==> config.mk <==
export PLATFORM = ihp-sg13g2
export DESIGN_NAME = mem_stage
export DESIGN_NICKNAME = d
export VERILOG_FILES = /design/src/rtl/mem_stage_pkg.sv /design/src/rtl/mem_stage_align.sv /design/src/rtl/mem_stage.sv
export SDC_FILE = /design/constraint.sdc
export NUM_CORES = 1
export LEC_CHECK = 0
export ABC_AREA = 1
export BUFFER_PORTS_ARGS = -buffer_cell sg13g2_buf_2
export CORE_ASPECT_RATIO = 0.5
export CORE_MARGIN = 20
export CORE_UTILIZATION = 53
export CTS_CLUSTER_SIZE = 6
export DETAILED_ROUTE_END_ITERATION = 10
export PLACE_DENSITY_LB_ADDON = 0.15
export SYNTH_ARGS = -nofsm -noshare
export SYNTH_HDL_FRONTEND = slang
export SYNTH_SLANG_ARGS = --single-unit
==> constraint.sdc <==
create_clock -name i_clk -period 1.5 [get_ports i_clk]
set_clock_uncertainty 0.2 [all_clocks]
set_input_delay 0.3 -clock i_clk [delete_from_list [all_inputs] [get_ports i_clk]]
set_output_delay 0.3 -clock i_clk [all_outputs]
set_load 0.01 [all_outputs]
==> src/rtl/mem_stage_pkg.sv <==
// ============================================================================
// Module : PipelineReg (package)
// Brief  : Pipeline register bundles and load/store func3 encodings.
// Rev    : 1.0  initial release
// ============================================================================
`default_nettype none

package PipelineReg;

    localparam logic [2:0] F3_LB  = 3'b000;
    localparam logic [2:0] F3_LH  = 3'b001;
    localparam logic [2:0] F3_LW  = 3'b010;
    localparam logic [2:0] F3_LBU = 3'b100;
    localparam logic [2:0] F3_LHU = 3'b101;

    typedef struct packed {
        logic [31:0] ALUOutput;
        logic [31:0] rd2;
        logic [2:0]  func3;
        logic        mem_read;
        logic        mem_write;
        logic [4:0]  rd;
        logic        reg_write;
    } MEM_STATE;

    typedef struct packed {
        logic [31:0] result;
        logic [4:0]  rd;
        logic        reg_write;
    } WB_STATE;

endpackage

`default_nettype wire

==> src/rtl/mem_stage_align.sv <==
// ============================================================================
// Module : mem_align
// Brief  : Combinational store-lane/byte-enable generation, load extraction
//          with sign/zero extension, and misalignment detection.
// Rev    : 1.0  initial release
// ============================================================================
`default_nettype none

import PipelineReg::*;

module mem_align (
    input  logic [2:0]  i_st_func3,
    input  logic [1:0]  i_st_off,
    input  logic [31:0] i_st_data,
    output logic [3:0]  o_be,
    output logic [31:0] o_wdata,
    output logic        o_misaligned,
    input  logic [2:0]  i_ld_func3,
    input  logic [1:0]  i_ld_off,
    input  logic [31:0] i_ld_word,
    output logic [31:0] o_ld_data
);

    logic [7:0]  w_byte;
    logic [15:0] w_half;

    always_comb begin
        o_be    = 4'b1111;
        o_wdata = i_st_data;
        case (i_st_func3[1:0])
            2'b00: begin
                o_be    = 4'b0001 << i_st_off;
                o_wdata = {4{i_st_data[7:0]}};
            end
            2'b01: begin
                o_be    = 4'b0011 << i_st_off;
                o_wdata = {2{i_st_data[15:0]}};
            end
            default: ;
        endcase
    end

    assign o_misaligned = ((i_st_func3[1:0] == 2'b01) && i_st_off[0])
                       || ((i_st_func3[1:0] == 2'b10) && (i_st_off != 2'b00));

    always_comb begin
        case (i_ld_off)
            2'd0:    w_byte = i_ld_word[7:0];
            2'd1:    w_byte = i_ld_word[15:8];
            2'd2:    w_byte = i_ld_word[23:16];
            default: w_byte = i_ld_word[31:24];
        endcase
        w_half = i_ld_off[1] ? i_ld_word[31:16] : i_ld_word[15:0];
        case (i_ld_func3)
            F3_LB:   o_ld_data = {{24{w_byte[7]}}, w_byte};
            F3_LH:   o_ld_data = {{16{w_half[15]}}, w_half};
            F3_LBU:  o_ld_data = {24'd0, w_byte};
            F3_LHU:  o_ld_data = {16'd0, w_half};
            default: o_ld_data = i_ld_word;
        endcase
    end

endmodule

`default_nettype wire

==> src/rtl/mem_stage.sv <==
// ============================================================================
// Module : mem_stage
// Brief  : RV32 memory-access stage: req/gnt/rvalid data port, one access
//          outstanding, registered write-back bundle.
// Rev    : 1.0  initial release
// ============================================================================
`default_nettype none

import PipelineReg::*;

module mem_stage (
    input  logic        i_clk,
    input  logic        i_reset,
    input  MEM_STATE    i_mem_state,
    input  logic        i_valid,
    output logic        o_ready,
    output logic        o_dmem_req,
    output logic        o_dmem_we,
    output logic [31:0] o_dmem_addr,
    output logic [3:0]  o_dmem_be,
    output logic [31:0] o_dmem_wdata,
    input  logic        i_dmem_gnt,
    input  logic        i_dmem_rvalid,
    input  logic [31:0] i_dmem_rdata,
    output WB_STATE     o_wb_state,
    output logic        o_wb_valid,
    output logic        o_misaligned
);

    localparam logic [1:0] S_IDLE = 2'd0;
    localparam logic [1:0] S_REQ  = 2'd1;
    localparam logic [1:0] S_WAIT = 2'd2;

    logic [1:0]  state_q, state_d;
    logic [31:0] addr_q, addr_d;
    logic        we_q, we_d;
    logic [3:0]  be_q, be_d;
    logic [31:0] wdata_q, wdata_d;
    logic [2:0]  func3_q, func3_d;
    logic [4:0]  rd_q, rd_d;
    logic        reg_write_q, reg_write_d;
    WB_STATE     wb_q, wb_d;
    logic        wb_valid_q, wb_valid_d;
    logic        misaligned_q, misaligned_d;

    logic [3:0]  w_be;
    logic [31:0] w_wdata;
    logic        w_misaligned;
    logic [31:0] w_ld_data;

    mem_align u_align (
        .i_st_func3   (i_mem_state.func3),
        .i_st_off     (i_mem_state.ALUOutput[1:0]),
        .i_st_data    (i_mem_state.rd2),
        .o_be         (w_be),
        .o_wdata      (w_wdata),
        .o_misaligned (w_misaligned),
        .i_ld_func3   (func3_q),
        .i_ld_off     (addr_q[1:0]),
        .i_ld_word    (i_dmem_rdata),
        .o_ld_data    (w_ld_data)
    );

    always_comb begin
        state_d      = state_q;
        addr_d       = addr_q;
        we_d         = we_q;
        be_d         = be_q;
        wdata_d      = wdata_q;
        func3_d      = func3_q;
        rd_d         = rd_q;
        reg_write_d  = reg_write_q;
        wb_d         = wb_q;
        wb_valid_d   = 1'b0;
        misaligned_d = 1'b0;
        case (state_q)
            S_IDLE: begin
                if (i_valid) begin
                    if (!i_mem_state.mem_read && !i_mem_state.mem_write) begin
                        wb_d       = '{result: i_mem_state.ALUOutput, rd: i_mem_state.rd,
                                       reg_write: i_mem_state.reg_write};
                        wb_valid_d = 1'b1;
                    end else if (w_misaligned) begin
                        // Dropped access still retires so the pipeline keeps its slot order.
                        wb_d         = '{result: i_mem_state.ALUOutput, rd: i_mem_state.rd,
                                         reg_write: 1'b0};
                        wb_valid_d   = 1'b1;
                        misaligned_d = 1'b1;
                    end else begin
                        addr_d      = i_mem_state.ALUOutput;
                        we_d        = i_mem_state.mem_write;
                        be_d        = w_be;
                        wdata_d     = w_wdata;
                        func3_d     = i_mem_state.func3;
                        rd_d        = i_mem_state.rd;
                        reg_write_d = i_mem_state.reg_write;
                        state_d     = S_REQ;
                    end
                end
            end
            S_REQ: begin
                if (i_dmem_gnt) begin
                    if (we_q) begin
                        wb_d       = '{result: 32'd0, rd: rd_q, reg_write: 1'b0};
                        wb_valid_d = 1'b1;
                        state_d    = S_IDLE;
                    end else if (i_dmem_rvalid) begin
                        wb_d       = '{result: w_ld_data, rd: rd_q, reg_write: reg_write_q};
                        wb_valid_d = 1'b1;
                        state_d    = S_IDLE;
                    end else begin
                        state_d = S_WAIT;
                    end
                end
            end
            S_WAIT: begin
                if (i_dmem_rvalid) begin
                    wb_d       = '{result: w_ld_data, rd: rd_q, reg_write: reg_write_q};
                    wb_valid_d = 1'b1;
                    state_d    = S_IDLE;
                end
            end
            default: state_d = S_IDLE;
        endcase
    end

    always_ff @(posedge i_clk or negedge i_reset) begin
        if (!i_reset) begin
            state_q      <= S_IDLE;
            addr_q       <= 32'd0;
            we_q         <= 1'b0;
            be_q         <= 4'd0;
            wdata_q      <= 32'd0;
            func3_q      <= 3'd0;
            rd_q         <= 5'd0;
            reg_write_q  <= 1'b0;
            wb_q         <= '0;
            wb_valid_q   <= 1'b0;
            misaligned_q <= 1'b0;
        end else begin
            state_q      <= state_d;
            addr_q       <= addr_d;
            we_q         <= we_d;
            be_q         <= be_d;
            wdata_q      <= wdata_d;
            func3_q      <= func3_d;
            rd_q         <= rd_d;
            reg_write_q  <= reg_write_d;
            wb_q         <= wb_d;
            wb_valid_q   <= wb_valid_d;
            misaligned_q <= misaligned_d;
        end
    end

    assign o_ready      = (state_q == S_IDLE);
    assign o_dmem_req   = (state_q == S_REQ);
    assign o_dmem_we    = we_q;
    assign o_dmem_addr  = {addr_q[31:2], 2'b00};
    assign o_dmem_be    = be_q;
    assign o_dmem_wdata = wdata_q;
    assign o_wb_state   = wb_q;
    assign o_wb_valid   = wb_valid_q;
    assign o_misaligned = misaligned_q;

endmodule

`default_nettype wire

==> impl_metrics.toml <==
[clock_tree]
cts_tree = "done"
cts_max_path_buffers = 3
cts_max_level = 5
clock_latency_ps = 360
cts_root_buf = "buf_8"
cts_made_buffers = 49
cts.sinks = 120
clk_pin_slew_ps = 20

[grt]
overflow = 0
grt_pass1_vias = 6824
antenna_found_initial = 0
gr-usage-all-layers = 0.114
grt_max_degree = 17
grt_first_pass_wirelength_um = 48600

[timing]
drv_fanout = 1
hold_violations = 0
relSlewSlack = 0.902
period_minus_slack_ps = 1470
drv_slew = 0
worst_slack_ps = 28.0
fmax_mhz = 679
setup_viol = 0
tightest_slew_ps = 247
final.period_utilization = 0.981

[floorplan]
num_rows = 27
pin_count = 223
initial_core_util = 0.553
dieArea_um2 = 37000
core_um2 = 21700
tap_cells = 0
die_w_um = 253
fp.dieH_um = 146

[worst_hold_path]
hold_class = "in -> reg"
hold_path_end = "o_dmem_wdata[22]"
worstHoldStart = "i_mem_state[33]"
min_path_cells = 4

[setup_path]
cp_max_fo = 8
arrival_ps = 1510
r2r_slack_ps = 50
critical-path-top-delay-family = "buffers and inverters"
crit-reg2reg-launch = "addr_q[1]"
max_stage_delay_ps = 350
r2r_end = "o_wb_state[26]"
reg2regPathDepth = 9
startpoint_type = "primary input"
path_cells = "dlygate4sd3_1 -> buf_2 -> nand2b_2 -> o21ai_1 -> nor2b_1 -> nand2_2 -> inv_2 -> buf_8 -> buf_8 -> nor2_1 -> a21oi_1"
cp_data_required_time_ps = 1530
cp_slowest_cell = "dlygate4sd3_1"
setup.worst_path.end_class = "flip-flop"
worst-path-buf-inv = 5
crit_path_frequent_cell = "buf_8"
crit_type = "in -> reg"

[synth]
synth_flop_cell = "dfrbpq_1"
ys_seq_area_frac = 0.490
synthXorXnorAreaFrac = 0
synth_warnings = 1
synth_comb_area_leader = "simple AND/OR/NAND/NOR gates"
ys_top_cells_by_area = "dfrbpq_1 (49%), nand2_1 (9.3%), a21oi_1 (7.7%)"
synthMuxAreaShare = 0.0650
syn_area_um2 = 12000
synthSimpleGateAreaFrac = 0.175
synthTopCellsByCount = "nand2_1 (154), dfrbpq_1 (120), a21oi_1 (102), inv_1 (79), o21ai_1 (75)"
synthDistinctLibCells = 24
synth_area_per_cell_um2 = 15.0
synth_compound_area_frac = 0.156
yosys.area.top_type = "dfrbpq_1"
synth_most_common_cell = "nand2_1"
syn_inst = 802
yosys.area.top_type_share = 0.490
synth_seq_cells = 120

[detailed_routing]
firstDrtPassIters = 4
avgRoutedWirePerCell_um = 27.8
drt_iter0_drc = 310
num_vias = 6847
remaining_drc_errors = 0
via_per_inst = 5.83
wl_um = 32700
ant_nets = 0

[power]
power-per-cell-area_nw_per_um2 = 868
finalPower_mw = 14.7
peakVddDrop_mv = 23.3
leakage_nw = 450

[cells_and_area]
nets = 1281
area_growth_pct = 40.8
regArea_um2 = 5880
fill_cells = 936
multi_input_area_um2 = 4760
drive_gt1_frac = 0.293
insertedDiodeCount = 0

[job]
max_cap_violations = 0

[place]
port_buffers = 220
dp_hpwl_um = 24500
gp_congestion = 0.601
dp_slack_ps = -51.4

[run_status]
status = "finished with violations"
violations = "fanout limit"
## state kept, by name (all words and copies together) (netlist names)
| signal | flops |
|---|---|
| o_wb_valid | 1 |
| func3_q | 3 |
| rd_q | 5 |
| reg_write_q | 1 |
| addr_q | 32 |
| state_q | 2 |
| o_misaligned | 1 |
| o_dmem_be | 4 |
| o_dmem_we | 1 |
| o_dmem_wdata | 32 |
| o_wb_state | 38 |
## per-stage QoR
stage	setup TNS, ps	std cells	util	hold WS, ps	instance area [um2]
after detailed placement	-504	1048	0.655	78.9	14200
final	0	1175	0.779	25.3	16900
after global placement	-72.8	1048	0.655	74.2	14200
after CTS	0	1171	0.776	8.88	16800
after global routing	-27.0	1175	0.779	17.3	16900
after floorplan	0	803	-	64.7	12000
## routing by layer
layer / vias to the layer above / global-route usage / wire length, um
Metal1: 3444 / - / -
Metal4: 7 / 0.00167 / 1330
Metal2: 3169 / 0.304 / 18100
Metal5: - / 0 / 51
Metal3: 227 / 0.166 / 13200
## worst max-delay path by stage
stage,start,to,cells after the start
after CTS,i_dmem_gnt,o_wb_state[16],10
after floorplan,i_mem_state[8],o_dmem_be[2],9
after global routing,addr_q[1],o_wb_state[26],9
after detailed placement,i_mem_state[9],o_wb_state[16],10
final,i_dmem_gnt,o_wb_state[26],11
after global placement,i_mem_state[9],o_wb_state[14],10
## worst register-to-register path: cells and delay by family (launching register included)
kind | cells | stage delay, ps
AND/OR/NAND/NOR | 5 | 430
flip-flops | 1 | 230
buffers and inverters | 3 | 390
AO/OA/AOI/OAI | 1 | 80
## timing repair
| action | CTS | global route |
|---|---|---|
| endpoints found under the hold margin | 88 | 0 |
| setup endpoints to repair | 0 | 27 |
| resized for setup | 0 | 11 |
| setup buffers | 0 | 4 |
| hold buffers | 66 | 0 |
## cell families after synthesis
logic type,after synthesis
multiplexers,43
other,1
flip-flops,120
AO/OA/AOI/OAI,202
buffers and inverters,169
AND/OR/NAND/NOR,267
## cells in the final DEF (no fill, tap or decap), drive strengths merged
cell type	synthesis	layout
buf	81	379
nand2	159	159
dfrbpq	120	120
a21oi	102	102
inv	88	96
o21ai	75	75
dlygate4sd3	0	66
nor2	49	49
mux2	43	43
nand3	38	38
a22oi	25	25
nor2b	13	13
and2	3	3
nand4	2	2
tielo	1	2
and3	1	1
nand2b	1	1
nor3	1	1
## layout make-up
type                    count  share of cell area
repair buffers            396               0.248
clock buffers              49              0.0890
tie cells                   2            0.000859
clock inverters             8             0.00258
multi-input cells         512               0.282
flip-flops and latches    120               0.348
inverters                  88              0.0298
## report_power, final
part / internal, mW / total (mW) / switching (mW)
Clock: 3.17 / 4.45 / 1.28
Combinational: 1.73 / 3.71 / 1.98
Sequential: 5.99 / 6.52 / 0.527
Power figures use the tool's default switching activity.
